[config.mk]
export PLATFORM = asap7
export DESIGN_NAME = trans
export DESIGN_NICKNAME = d
export VERILOG_FILES = /design/src/rtl/trans.sv
export SDC_FILE = /design/constraint.sdc
export NUM_CORES = 1
export LEC_CHECK = 0
export BUFFER_PORTS_ARGS = -buffer_cell BUFx4_ASAP7_75t_R
export CAP_MARGIN = 10
export CORE_ASPECT_RATIO = 1.5
export CORE_UTILIZATION = 55
export CORNER = BC
export DETAILED_ROUTE_END_ITERATION = 8
export GPL_ROUTABILITY_DRIVEN = 0
export MAX_ROUTING_LAYER = M5
export PLACE_DENSITY_LB_ADDON = 0.25
export SKIP_LAST_GASP = 1
export SYNTH_ARGS = -nofsm -noshare
export SYNTH_HDL_FRONTEND = slang
export SYNTH_SLANG_ARGS = --single-unit
[constraint.sdc]
# times in ps, capacitances in fF
create_clock -name i_clk -period 560 [get_ports i_clk]
set_input_delay 112 -clock i_clk [delete_from_list [all_inputs] [get_ports i_clk]]
set_output_delay 112 -clock i_clk [all_outputs]
set_load 10 [all_outputs]
[src/rtl/trans.sv]
// UART transmitter: serialises one word per request onto the TX line.
// Shares tick, frame-size, parity and stop encodings with the receiver.
module trans #(
  parameter int SIZE_DATA     = 9,
  parameter int OVER_SAMPLING = 16
) (
  input  logic                 i_clk,
  input  logic                 i_rst_n,
  input  logic                 i_stick,
  input  logic                 i_tx_en,
  input  logic                 i_start,
  input  logic [SIZE_DATA-1:0] i_data,
  input  logic [2:0]           i_size_frame,
  input  logic [1:0]           i_parity_bit,
  input  logic                 i_stop_bit,
  output logic                 o_tx,
  output logic                 o_ready,
  output logic                 o_busy,
  output logic                 o_done_tx
);

  localparam int CW = $clog2(OVER_SAMPLING);
  localparam int IW = $clog2(SIZE_DATA + 1);

  localparam logic [2:0] IDLE   = 3'd0;
  localparam logic [2:0] START  = 3'd1;
  localparam logic [2:0] DATA   = 3'd2;
  localparam logic [2:0] PARITY = 3'd3;
  localparam logic [2:0] STOP_1 = 3'd4;
  localparam logic [2:0] STOP_2 = 3'd5;
  localparam logic [2:0] DONE   = 3'd6;

  logic [2:0]           state;
  logic [2:0]           nxt;
  logic [CW-1:0]        cnt;
  logic [IW-1:0]        idx;
  logic [IW-1:0]        last;
  logic [IW-1:0]        last_in;
  logic [SIZE_DATA-1:0] shreg;
  logic [SIZE_DATA-1:0] mask;
  logic                 par_en;
  logic                 par_val;
  logic                 stop2;
  logic                 tx;
  logic                 tx_nxt;
  logic                 tick_end;
  logic                 accept;

  assign tick_end = i_stick && (cnt == CW'(OVER_SAMPLING - 1));
  assign accept   = (state == IDLE) && i_start && i_tx_en;

  // last_in holds the index of the final payload bit (N-1)
  always_comb begin
    last_in = IW'(7);
    unique case (i_size_frame)
      3'b000:  last_in = IW'(4);
      3'b001:  last_in = IW'(5);
      3'b010:  last_in = IW'(6);
      3'b011:  last_in = IW'(7);
      3'b100:  last_in = IW'(8);
      default: last_in = IW'(7);
    endcase
  end

  always_comb begin
    mask = '0;
    for (int i = 0; i < SIZE_DATA; i++)
      mask[i] = (i <= int'(last_in));
  end

  always_comb begin
    nxt = state;
    unique case (state)
      IDLE:    if (accept) nxt = START;
      START:   if (tick_end) nxt = DATA;
      DATA:
        if (tick_end && idx == last)
          nxt = par_en ? PARITY : STOP_1;
      PARITY:  if (tick_end) nxt = STOP_1;
      STOP_1:
        if (tick_end)
          nxt = stop2 ? STOP_2 : DONE;
      STOP_2:  if (tick_end) nxt = DONE;
      DONE:    nxt = IDLE;
      default: nxt = IDLE;
    endcase
  end

  always_comb begin
    tx_nxt = 1'b1;
    unique case (state)
      START:   tx_nxt = 1'b0;
      DATA:    tx_nxt = shreg[0];
      PARITY:  tx_nxt = par_val;
      default: tx_nxt = 1'b1;
    endcase
  end

  always_ff @(posedge i_clk or negedge i_rst_n) begin
    if (!i_rst_n) begin
      state   <= IDLE;
      tx      <= 1'b1;
      cnt     <= '0;
      idx     <= '0;
      last    <= '0;
      shreg   <= '0;
      par_en  <= 1'b0;
      par_val <= 1'b0;
      stop2   <= 1'b0;
    end else begin
      state <= nxt;
      tx    <= tx_nxt;
      // parity is folded in at acceptance; odd mode inverts the XOR
      if (accept) begin
        shreg   <= i_data;
        last    <= last_in;
        par_en  <= ^i_parity_bit;
        par_val <= (^(i_data & mask)) ^ i_parity_bit[0];
        stop2   <= i_stop_bit;
      end
      if (state == IDLE || state == DONE) begin
        cnt <= '0;
        idx <= '0;
      end else if (i_stick) begin
        cnt <= tick_end ? '0 : cnt + CW'(1);
        if (state == DATA && tick_end) begin
          idx   <= idx + IW'(1);
          shreg <= shreg >> 1;
        end
      end
    end
  end

  assign o_tx      = tx;
  assign o_ready   = (state == IDLE);
  assign o_busy    = (state != IDLE);
  assign o_done_tx = (state == DONE);

endmodule

Word level (Yosys, flattened, before mapping)
Index checks and enable logic that the tools add are counted.
{"block": "word_totals", "ff_bits": 28, "input_bits": 20, "word_cells": 74}
{"block": "classes", "add_sub_neg": 2, "magnitude_cmp": 8, "eq_ne": 17, "n_mux": 21, "bitwise_logic": 2, "n_reduce_logical": 15}
{"cell": "two-way mux 9 bit", "count": 4}
{"cell": "two-way mux 4 bit", "count": 6}
{"cell": "two-way mux 3 bit", "count": 7}
{"cell": "one-hot mux 3 bit (6 select lines)", "count": 1}
{"cell": "<= comparator 3 x 4 -> 1 bit, first input constant", "count": 4}
{"cell": "one-hot mux 4 bit (4 select lines)", "count": 1}
{"cell": "equality test 3 bit, second input constant", "count": 4}
{"cell": "!= test 2 bit, second input constant", "count": 5}
{"cell": "bitwise AND 9 bit", "count": 1}
{"cell": "equality test 3 x 2 -> 1 bit, second input constant", "count": 3}
{"cell": "parity 9 bit", "count": 1}
{"cell": "adder 4 x 1 -> 4 bit, second input constant", "count": 2}
{"cell": "<= comparator 2 x 4 -> 1 bit, first input constant", "count": 2}
{"cell": "equality test 3 x 1 -> 1 bit, second input constant", "count": 2}
{"cell": "logical NOT 3 bit", "count": 2}
{"cell": "AND reduction 6 bit", "count": 1}
{"cell": "logical AND 1 bit", "count": 5}
{"cell": "equality test 4 bit", "count": 1}
{"cell": "equality test 4 bit, second input constant", "count": 1}
{"cell": "<= comparator 1 x 4 -> 1 bit, first input constant", "count": 1}
{"cell": "<= comparator 4 bit, first input constant", "count": 1}
{"cell": "nonzero test 2 bit", "count": 2}
{"cell": "one-hot mux 1 bit (3 select lines)", "count": 1}
{"cell": "nonzero test 3 bit", "count": 1}
{"cell": "6 further kinds", "count": 6}

Depth between registers and ports, before layout
Gate-level depths: netlist (run 1).
{"block": "logic_depth", "depth_word": 7, "depth_mapped": 9}

Worst setup path before layout (run 1)
OpenSTA, ideal clock, no wires.
{"block": "synth_timing", "kind": "input to register", "start": "in i_stick", "end": "reg idx[3]", "arrival_time_ps": 237.5, "required_ps": 545.3, "setup_slack_ps": 307.8, "stages": 5, "path_cell_list": "INVx1 OR5x1 OR5x1 XOR2x2 AND2x2"}
{"block": "synth_between", "elab_chain_len": 4, "elab_cells_between_ends": 5, "classes_between": "reduce/logical (5)"}
{"element": "start, declared", "line_no": "9", "text": "input logic i_stick,"}
{"element": "logical AND 1 bit", "line_no": "49", "text": "assign tick_end = i_stick && (cnt == CW'(OVER_SAMPLING - 1));"}
{"element": "logical AND 1 bit", "line_no": "126", "text": "if (state == DATA && tick_end) begin"}
{"element": "nonzero test 2 bit (no source line)"}
{"element": "AND reduction 2 bit (no source line) *"}
{"element": "end signal, assigned", "line_no": "127", "text": "idx <= idx + IW'(1);"}
{"element": "end, declared", "line_no": "36", "text": "logic [IW-1:0] idx;"}
Mark *: on every way between the ends. The rest lies on a longest branch, timed or not.
A chain may end at the register's enable or synchronous reset.

Worst setup path in the final report (run 1)
{"block": "layout_timing", "start": "reg state[1]", "end": "out o_ready"}
{"block": "layout_between", "elab_chain_len": 1}
{"element": "start, declared", "line_no": "33", "text": "logic [2:0] state;"}
{"element": "start signal, assigned", "line_no": "111", "text": "state <= nxt;"}
{"element": "logical NOT 3 bit", "line_no": "135", "text": "assign o_ready = (state == IDLE);"}
{"element": "end, declared", "line_no": "17", "text": "output logic o_ready,"}
Every way passes these cells.

==> Flow_metrics.wiki, run 1 <==
{| class="wikitable"
! Metric !! Value
|-
| Post-Route Utilization || between 60% and 70%
|-
| Post-route standard cell area excluding fillers || between 20 and 30 um^2
|-
| Time the final worst path needs with I/O delays and setup || 300 ps
|-
| Sequential area share after synthesis || 43.8%
|-
| Hold_ws || approximately 42 ps
|-
| Total number of H-tree levels || 1
|-
| Count of warnings emitted by yosys || 1
|-
| Kind of path behind the tightest hold check || reg -> reg
|-
| Layout Nets || 233
|-
| Area inside the core boundary || about 42 um^2
|-
| Setup clock skew after layout || 4.18 ps
|-
| Number of buffers added to fix hold violations after cts || 0
|-
| Post-detailed-route count of antenna-violating nets || 0
|-
| Combinational cell fraction of total power || 52.2%
|-
| Initial Utilization || ~58%
|-
| Die area || 75.2 um^2
|-
| Overall fraction of global-route tracks in use || 9.36%
|-
| Rows || 29
|-
| Synthesized area per cell || about 0.15 um^2
|-
| List of most frequent post-synthesis cells || DFFASRHQNx1_ASAP7_75t_R (28), INVx1_ASAP7_75t_R (19), AO21x1_ASAP7_75t_R (13)
|-
| Pleak || about 14 nW
|-
| Port bufs || 23
|-
| Setup violations, final || 0
|-
| Insertion delay to the later sink of the worst-skew pair || 38 ps
|-
| Wire per inst || 1.56 um
|-
| Final period util || 53.5%
|-
| Number of ports placed on the die boundary || 24
|-
| Endpoint type of the worst setup path || output port
|-
| Vias in the first global route || 1626
|-
| # resized after CTS || 0
|-
| Clock Sink Count || 28
|-
| Relative contribution of the clock network to total power || 8.6%
|-
| Clock root buffer master || BUFx2_ASAP7_75t_R
|-
| Number of cells in the design after placement || around 270
|-
| Data arrival time of the critical path || 188 ps
|-
| Drt first pass iters || 2
|-
| Count of different cell masters after synthesis || 31
|-
| Highest clock rate || roughly 3300 MHz
|-
| Tot Pwr || about 340 uW
|-
| Die height || approximately 10 um
|-
| Syn Inst Count || 163
|-
| Synthesized area || approximately 24 um^2
|-
| Pre-CTS WS || 279 ps
|-
| Slew at the pin closest to its max-slew limit || 64.7 ps
|-
| Share of cells above drive strength 1 || a little over a third
|-
| Antenna cell count || 0
|-
| CP max FO || 8
|-
| #FFs+latches synth || 28
|-
| Number of remaining DRC errors || 0
|-
| Number of buffers added for setup after CTS || 0
|-
| Switching part of the total || between 30% and 40%
|-
| CP Cell Sequence || NAND2x2 > OR2x2 > INVx8 > BUFx4
|-
| TritonCTS Buffers || 3
|-
| First-pass GRT wire length || around 720 um
|-
| First DRT Iteration DRCs || 44
|-
| Net Sw Power || 134 uW
|-
| Number of non-filler instances in the completed layout || 269
|-
| Max-cap violation count || 0
|-
| Largest cells by area after synthesis || DFFASRHQNx1_ASAP7_75t_R (44%), XOR2x2_ASAP7_75t_R (5.3%), AO21x1_ASAP7_75t_R (4.7%), XNOR2x2_ASAP7_75t_R (4.0%), AO22x1_ASAP7_75t_R (3.8%)
|-
| Vias per std cell || 6.10
|-
| Via count || between 1500 and 2000
|-
| Highest ir drop seen on vdd || 5.44 mV
|-
| Worst path buffer plus inverter count || 2
|-
| Startpoint type of the worst setup path || flop
|-
| DIE WIDTH || approximately 7.4 um
|-
| CTS tree || done
|-
| Half-perimeter wire length after detailed placement || 335 um
|-
| Critical setup path kind || reg -> out
|-
| Most frequent cell after synthesis || DFFASRHQNx1_ASAP7_75t_R
|-
| Number of filler instances in the final layout || 256
|-
| Category of cells accounting for the largest share of critical-path delay || flip-flops
|-
| Clock-pin transition on the worst setup and hold timing paths || 33 ps
|-
| Final count of hold timing violations || 0
|-
| Run status || finished, final reports clean
|-
| Fraction of registers with async set or reset after synthesis || 100%
|-
| Maximum single-stage delay on the critical path || 71 ps
|-
| Placed instance area || 28.9 um^2
|-
| Sum of routed wire length over all layers || 420 um
|-
| Sequential fraction of design power || 39.2%
|-
| Total count of max-transition violations in the final report || 0
|-
| GR Overflow Total || 0
|-
| Setup repair after global routing missed its margin || false
|-
| Setup TNS after final layout || 0 ps
|-
| Top-area cell type share of the netlist area || 43.8%
|-
| Setup slack of the critical path after layout || roughly 260 ps
|-
| Dominant cell type by area after synthesis || DFFASRHQNx1_ASAP7_75t_R
|-
| Relative slew margins || 79.8%
|-
| Most used flip-flop cell after synthesis || DFFASRHQNx1_ASAP7_75t_R
|-
| Cell type of the slowest stage on the worst timing path || DFFASRHQNx1_ASAP7_75t_R
|-
| Data required time of the critical path || 448 ps
|-
| Power density of the placed cells || approximately 12000 nW/um^2
|-
| Pin count of the biggest net entering global routing || 29
|-
| Area growth, synth to finish || 20.0%
|-
| Int Pwr || 205 uW
|-
| CTS max path bufs || 2
|}
## area by class of cell
cell class,count,area [um^2],share of cell area [%]
Clock buffer,3,0.219,0.751
Sequential cell,28,10.6,36.5
Inverter,21,1.04,3.56
Tie cell,28,1.22,4.21
Multi-Input combinational cell,108,12.0,41.2
Tap cell,58,1.69,5.81
Timing Repair Buffer,23,2.35,8.06
## routing by layer
layer / wire length [um] / track usage, %
M7: 0 / -
M6: 0 / -
M5: 11 / 1.73
M4: 31 / 1.50
M3: 235 / 16.3
M2: 142 / 15.1
## flip-flops by register name (all words and copies together) (netlist names)
signal	cells
shreg	9
cnt	4
idx	4
last	4
state	3
o_tx	1
par_en	1
par_val	1
stop2	1
## cell families after synthesis
kind of cell	count (synthesis)	share of synthesized area [%]
other	1	0.180
xor gates and xnor gates	14	9.25
DFF	28	43.8
buffers and inverters	26	6.67
and+or+nand+nor	47	18.6
AOI/OAI and AO/OA	47	21.5
## worst reg2reg max path: cells and delay by family, from the launching register on
family,cells,stage delay [ps]
AO/OA/AOI/OAI,1,26
buffers and inverters,1,27
flip-flops,1,63
AND/OR/NAND/NOR,3,103
## placed cells by master (no fill, tap or decap), types with 8 or more instances in the layout
| cell | Yosys | routed |
|---|---|---|
| BUFx4_ASAP7_75t_R | 0 | 23 |
| AND3x1_ASAP7_75t_R | 9 | 9 |
| DFFASRHQNx1_ASAP7_75t_R | 28 | 28 |
| TIEHIx1_ASAP7_75t_R | 1 | 28 |
| XOR2x2_ASAP7_75t_R | 8 | 8 |
| INVx1_ASAP7_75t_R | 19 | 19 |
| AO21x1_ASAP7_75t_R | 13 | 13 |
| NAND2x1_ASAP7_75t_R | 8 | 8 |
| OA21x2_ASAP7_75t_R | 9 | 9 |
## final timing paths
path | endpoint | from | slack (ps) | depth (start not counted)
hold / removal | last[2] | last[2] | 42 | 1
setup / recovery | o_ready | state[1] | 260 | 4
max in group asynchronous | o_tx | i_rst_n | 453 | 1
min in group asynchronous | idx[2] | i_rst_n | 78 | 1
hold reg to reg | last[2] | last[2] | 42 | 1
setup reg to reg | shreg[0] | state[0] | 343 | 5
## power groups by stage
stage               logic (mW)  clock network (mW)  registers [mW]
floorplan                0.161                   0           0.129
global placement         0.173                   0           0.135
detailed placement       0.176                   0           0.135
CTS                      0.177              0.0284           0.133
global route             0.185              0.0306           0.135
finish                   0.177              0.0290           0.133
(Power assumes the default switching activity.)
==> run 2: changes to the inputs <==
==> constraint.sdc (replaced) <==
# times in ps, capacitances in fF
create_clock -name i_clk -period 280 [get_ports i_clk]
set_input_delay 56 -clock i_clk [delete_from_list [all_inputs] [get_ports i_clk]]
set_output_delay 56 -clock i_clk [all_outputs]
set_load 10 [all_outputs]
==> run 2 against run 1 <==
Core utilization grew 0.42 points. Sequential share of layout area shrank 0.22 points. Die area is the same. Hold slack lost 21 ps. Setup slack lost 230 ps. Global-route usage is essentially flat. Cell area grew 0.60%. Critical path type unchanged. Largest cell class unchanged.
==> Flow_metrics.wiki, run 2 (synthesized netlist as in run 1, its figures left out) <==
{| class="wikitable"
! Metric !! Value
|-
| Power density of the placed cells || 23700 nW/um^2
|-
| Critical setup path kind || reg -> out
|-
| Total number of H-tree levels || 1
|-
| Vias per std cell || 6.01
|-
| Pin count of the biggest net entering global routing || 29
|-
| Endpoint type of the worst setup path || output port
|-
| Highest ir drop seen on vdd || 10.1 mV
|-
| Setup violations, final || 0
|-
| Setup TNS after final layout || 0 ps
|-
| Share of cells above drive strength 1 || 36.3%
|-
| Final count of hold timing violations || 0
|-
| Rows || 29
|-
| Antenna cell count || 0
|-
| Overall fraction of global-route tracks in use || 9.37%
|-
| Relative slew margins || 80.0%
|-
| Die area || 75.2 um^2
|-
| CP Cell Sequence || NAND2x2 > OR2x2 > INVx8 > BUFx4
|-
| Slew at the pin closest to its max-slew limit || 63.9 ps
|-
| Area inside the core boundary || 41.9 um^2
|-
| Sum of routed wire length over all layers || around 420 um
|-
| Wire per inst || 1.54 um
|-
| DIE WIDTH || 7.42 um
|-
| Setup clock skew after layout || around 3.5 ps
|-
| Tot Pwr || 695 uW
|-
| Time the final worst path needs with I/O delays and setup || 245 ps
|-
| M4 WL post-DR || 26 um
|-
| Pleak || 14.5 nW
|-
| CTS max path bufs || 2
|-
| Clock Sink Count || 28
|-
| Startpoint type of the worst setup path || flop
|-
| Clock-pin transition on the worst setup and hold timing paths || 34 ps
|-
| Maximum single-stage delay on the critical path || roughly 70 ps
|-
| Number of buffers added to fix hold violations after cts || 0
|-
| Number of buffers added for setup after CTS || 0
|-
| Highest clock rate || 4070 MHz
|-
| Data arrival time of the critical path || 189 ps
|-
| Number of filler instances in the final layout || 241
|-
| Vias in the first global route || 1641
|-
| CP max FO || 8
|-
| Kind of path behind the tightest hold check || in -> async
|-
| Max-cap violation count || 0
|-
| Clock root buffer master || BUFx2_ASAP7_75t_R
|-
| Area growth, synth to finish || 20.7%
|-
| Port bufs || 23
|-
| Run status || finished, final reports clean
|-
| TritonCTS Buffers || 3
|-
| Initial Utilization || 58.0%
|-
| Total count of max-transition violations in the final report || 0
|-
| Final period util || 87.6%
|-
| Insertion delay to the later sink of the worst-skew pair || 38 ps
|-
| # resized after CTS || 0
|-
| Most used cells in the layout excluding fill and tap cells || DFFASRHQNx1_ASAP7_75t_R (28), TIEHIx1_ASAP7_75t_R (28), BUFx4_ASAP7_75t_R (23), INVx1_ASAP7_75t_R (19), AO21x1_ASAP7_75t_R (13)
|-
| Number of ports placed on the die boundary || 24
|-
| GR Overflow Total || 0
|-
| Register containing the most flip-flops in the final layout || shreg
|-
| Drt first pass iters || 2
|-
| WL M2 || 147 um
|-
| Via count || 1623
|-
| Setup repair after global routing missed its margin || false
|-
| Die height || 10.1 um
|-
| CTS tree || done
|-
| Total M3 wirelength after detailed routing || 230 um
|-
| Data required time of the critical path || 224 ps
|-
| Post-detailed-route count of antenna-violating nets || 0
|-
| Half-perimeter wire length after detailed placement || roughly 340 um
|-
| Layout Nets || 233
|-
| Category of cells accounting for the largest share of critical-path delay || flip-flops
|-
| First-pass GRT wire length || 714 um
|-
| Number of remaining DRC errors || 0
|-
| Worst path buffer plus inverter count || 2
|-
| Max FFs per register || 9
|-
| Cell type of the slowest stage on the worst timing path || DFFASRHQNx1_ASAP7_75t_R
|-
| First DRT Iteration DRCs || 51
|}
## run 2: worst paths after layout
kind / slack (ps) / from / to / cells past startpoint
max in group asynchronous: 230 / i_rst_n / o_tx / 1
worst max register to register: 62 / state[0] / shreg[0] / 5
min in group i_clk: 42 / last[2] / last[2] / 1
worst max-delay path: 35 / state[1] / o_ready / 4
worst min register to register: 42 / last[2] / last[2] / 1
worst min-delay path: 21 / i_rst_n / state[0] / 1
## run 2: layout make-up
class                   instances  area [um^2]  area share, %
multi-input cells             108         12.0           40.9
repair buffers                 23         2.35           8.01
tie cells                      28         1.22           4.18
inverters                      21         1.04           3.53
flip-flops and latches         28         10.6           36.2
well taps                      58         1.69           5.77
clock buffers                   4        0.394           1.34
## run 2: per-stage QoR
stage                     utilization (%)  setup WS (ps)  hold slack (ps)  cell area (um^2)  std cells
after floorplan                         -           82.5             30.2              25.4        190
after global placement               69.0           58.3             40.9              28.9        266
after detailed placement             69.0           55.4             41.0              28.9        266
after CTS                            70.0           35.7             22.4              29.3        270
after global routing                 70.0           28.5             20.5              29.3        270
final                                70.0           34.6             21.5              29.3        270
## run 2: report_power, final
group          internal, mW  switching (mW)
Clock                0.0309          0.0444
Sequential            0.219          0.0475
Combinational         0.176           0.178
## run 2: layer usage
metal  vias to the layer above  part of all wire [%]  track usage [%]
M5                           0                   2.9             2.11
M7                           -                     0                -
M6                           0                     0                -
M2                         915                    35             14.5
M3                          75                    55             16.4
M1                         622                     -                -
M4                          11                   6.3             1.77
==> run 3: changes to the inputs <==
--- a/config.mk
+++ b/config.mk
@@ -5,6 +5,7 @@
 export SDC_FILE = /design/constraint.sdc
 export NUM_CORES = 1
 export LEC_CHECK = 0
+export ABC_AREA = 1
 export BUFFER_PORTS_ARGS = -buffer_cell BUFx4_ASAP7_75t_R
 export CAP_MARGIN = 10
 export CORE_ASPECT_RATIO = 1.5
==> run 3 against run 2 <==
Non-clock buffer count increased by 1. Register-to-register slack got worse by 2 ps. Wire length decreased by 8.9%. Critical path depth decreased by 1. Sequential share of layout area decreased by 1.4 points. Highest routed layer unchanged. Power increased by 1.8%. Hold slack got worse by 2.2 ps. Clock-buffer cell count unchanged. Critical path type unchanged. Sequential cell count unchanged. Cell count increased by 7.4%.
==> Flow_metrics.wiki, run 3 <==
{| class="wikitable"
! Metric !! Value
|-
| Slew at the pin closest to its max-slew limit || 73.1 ps
|-
| Highest clock rate || 4150 MHz
|-
| Startpoint type of the worst setup path || flop
|-
| Dominant cell type by area after synthesis || DFFASRHQNx1_ASAP7_75t_R
|-
| Run status || finished, final reports clean
|-
| Combinational cell fraction of total power || 50.3%
|-
| Number of ports placed on the die boundary || 24
|-
| First-pass GRT wire length || just under 700 um
|-
| Synthesized area per cell || 0.141 um^2
|-
| Total count of max-transition violations in the final report || 0
|-
| List of most frequent post-synthesis cells || DFFASRHQNx1_ASAP7_75t_R (28), INVx1_ASAP7_75t_R (25), NAND2x1_ASAP7_75t_R (17)
|-
| Vias in the first global route || 1615
|-
| Register-to-Register Path Depth || 5
|-
| CTS max path bufs || 2
|-
| Drt first pass iters || 4
|-
| Share of the synthesized area in compound gates (AO/OA/AOI/OAI) || a little over a fifth
|-
| Insertion delay to the later sink of the worst-skew pair || 38 ps
|-
| CTS tree || done
|-
| Half-perimeter wire length after detailed placement || ~320 um
|-
| Total M3 wirelength after detailed routing || 218 um
|-
| Clock Sink Count || 28
|-
| Critical setup path kind || reg -> out
|-
| Kind of path behind the tightest hold check || in -> async
|-
| Count of warnings emitted by yosys || 1
|-
| Final count of hold timing violations || 0
|-
| Share of cells above drive strength 1 || around 29%
|-
| Total number of H-tree levels || 1
|-
| Power density of the placed cells || about 23000 nW/um^2
|-
| Data arrival time of the critical path || 185 ps
|-
| DIE WIDTH || 7.54 um
|-
| Setup TNS after final layout || 0 ps
|-
| Initial Utilization || 56.8%
|-
| Hold_ws || 19.3 ps
|-
| Relative slew margins || between 70% and 80%
|-
| Register containing the most flip-flops in the final layout || shreg
|-
| Sum of routed wire length over all layers || 379 um
|-
| Time the final worst path needs with I/O delays and setup || around 240 ps
|-
| Area inside the core boundary || 44.6 um^2
|-
| Worst setup endpoint || o_done_tx
|-
| Clock-pin transition on the worst setup and hold timing paths || 32 ps
|-
| GR Overflow Total || 0
|-
| #FFs+latches synth || 28
|-
| WL M2 || 126 um
|-
| Fraction of registers with async set or reset after synthesis || 100%
|-
| Number of buffers added for setup after CTS || 0
|-
| Reg area || roughly 11 um^2
|-
| Clock root buffer master || BUFx2_ASAP7_75t_R
|-
| Synthesized area || 25.3 um^2
|-
| Rows || 30
|-
| Top-area cell type share of the netlist area || 41.9%
|-
| Layout Nets || between 200 and 300
|-
| Launching point of the worst reg2reg path || state[0]
|-
| M4 WL post-DR || between 20 and 25 um
|-
| # resized after CTS || 0
|-
| Switching part of the total || 42.5%
|-
| Worst setup path start || state[1]
|-
| Number of filler instances in the final layout || 279
|-
| First DRT Iteration DRCs || just over 40
|-
| Reg-to-reg endpoint || shreg[4]
|-
| Net Sw Power || 301 uW
|-
| Setup repair after global routing missed its margin || false
|-
| Count of different cell masters after synthesis || 26
|-
| Overall fraction of global-route tracks in use || approximately 8.3%
|-
| Tot Pwr || 707 uW
|-
| Wire per inst || approximately 1.3 um
|-
| Sequential area share after synthesis || 41.9%
|-
| Port bufs || 23
|-
| Pin count of the biggest net entering global routing || 29
|-
| Via count || 1603
|-
| TritonCTS Buffers || 3
|-
| Max-cap violation count || 0
|-
| Die area || 77.8 um^2
|-
| Adder-cell share of the synthesized area || 0%
|-
| Combinational family with the most area after synthesis || compound AO/OA/AOI/OAI gates
|-
| Highest ir drop seen on vdd || roughly 11 mV
|-
| Number of remaining DRC errors || 0
|-
| CP max FO || 8
|-
| Setup violations, final || 0
|-
| Most used flip-flop cell after synthesis || DFFASRHQNx1_ASAP7_75t_R
|-
| Max FFs per register || 9
|-
| Die height || 10.3 um
|-
| Most frequent cell after synthesis || DFFASRHQNx1_ASAP7_75t_R
|-
| Int Pwr || 407 uW
|-
| Final period util || 86.2%
|-
| Syn Inst Count || 180
|-
| Setup slack of the worst register-to-register path || 60 ps
|-
| Most used cells in the layout excluding fill and tap cells || DFFASRHQNx1_ASAP7_75t_R (28), TIEHIx1_ASAP7_75t_R (28), INVx1_ASAP7_75t_R (25), BUFx4_ASAP7_75t_R (23), NAND2x1_ASAP7_75t_R (17)
|-
| Endpoint type of the worst setup path || output port
|-
| Antenna cell count || 0
|-
| Relative contribution of the clock network to total power || a little over a tenth
|-
| Area growth, synth to finish || 20.3%
|-
| Xor/xnor share of the synthesized area || 9.49%
|-
| Number of buffers added to fix hold violations after cts || 0
|-
| Simple-gate area share of the yosys netlist || 19.5%
|-
| Sequential fraction of design power || between 30% and 40%
|-
| Largest cells by area after synthesis || DFFASRHQNx1_ASAP7_75t_R (42%), XOR2x2_ASAP7_75t_R (8.9%), OAI21x1_ASAP7_75t_R (6.9%), NAND2x1_ASAP7_75t_R (5.9%), NOR2x1_ASAP7_75t_R (5.2%)
|-
| Post-detailed-route count of antenna-violating nets || 0
|-
| Pleak || about 15 nW
|-
| Vias per std cell || 5.53
|-
| Multi-input gate area || 12.8 um^2
|-
| Setup clock skew after layout || 3.64 ps
|-
| Data required time of the critical path || 224 ps
|}
==> run 3: logic make-up after synthesis <==
logic type                after synthesis
and+or+nand+nor                        53
AOI/OAI and AO/OA                      50
buffers and inverters                  33
DFF                                    28
xor gates and xnor gates               15
other                                   1
==> run 3: worst min-delay path by stage <==
stage / startpoint / end
after floorplan: i_rst_n / o_tx
after global placement: shreg[2] / shreg[2]
after detailed placement: shreg[2] / shreg[2]
after CTS: i_rst_n / cnt[0]
after global routing: i_rst_n / cnt[0]
final: i_rst_n / cnt[1]
==> run 3: area by class of cell <==
type	instances	share of cell area [%]
clock buffer	4	1.29
inverter	28	4.26
multi-input combinational	118	41.9
sequential	28	34.8
tap	60	5.74
tie	28	4.02
timing repair buffer	24	7.99
==> run 3: routing by layer <==
metal	track usage, %	vias up	part of all wire (%)
M1	-	650	-
M2	12.9	888	33
M3	14.3	50	58
M7	-	-	0
M4	1.63	15	5.8
M5	1.82	0	2.9
M6	-	0	0
==> run 3: power by group through the flow <==
stage | clock network, mW | registers, mW | logic, mW
detailed placement | 0 | 0.281 | 0.357
floorplan | 0 | 0.261 | 0.331
finish | 0.0754 | 0.276 | 0.356
global placement | 0 | 0.280 | 0.354
global route | 0.0796 | 0.281 | 0.372
CTS | 0.0762 | 0.276 | 0.358
==> run 3: worst max-delay path: stages, from the launching register on <==
cell and delay, ps:
DFFASRHQNx1_ASAP7_75t_R 72, NOR2x1_ASAP7_75t_R 25, AND2x2_ASAP7_75t_R 23, BUFx4_ASAP7_75t_R 26
==> run 3: stage by stage <==
stage | utilization [%] | area (um^2) | instances | worst slack [ps]
floorplan | - | 26.5 | 207 | 75.0
global placement | 67.5 | 30.1 | 286 | 69.4
detailed placement | 67.5 | 30.1 | 286 | 66.1
CTS | 68.3 | 30.5 | 290 | 38.5
global route | 68.3 | 30.5 | 290 | 31.4
finish | 68.3 | 30.5 | 290 | 38.8
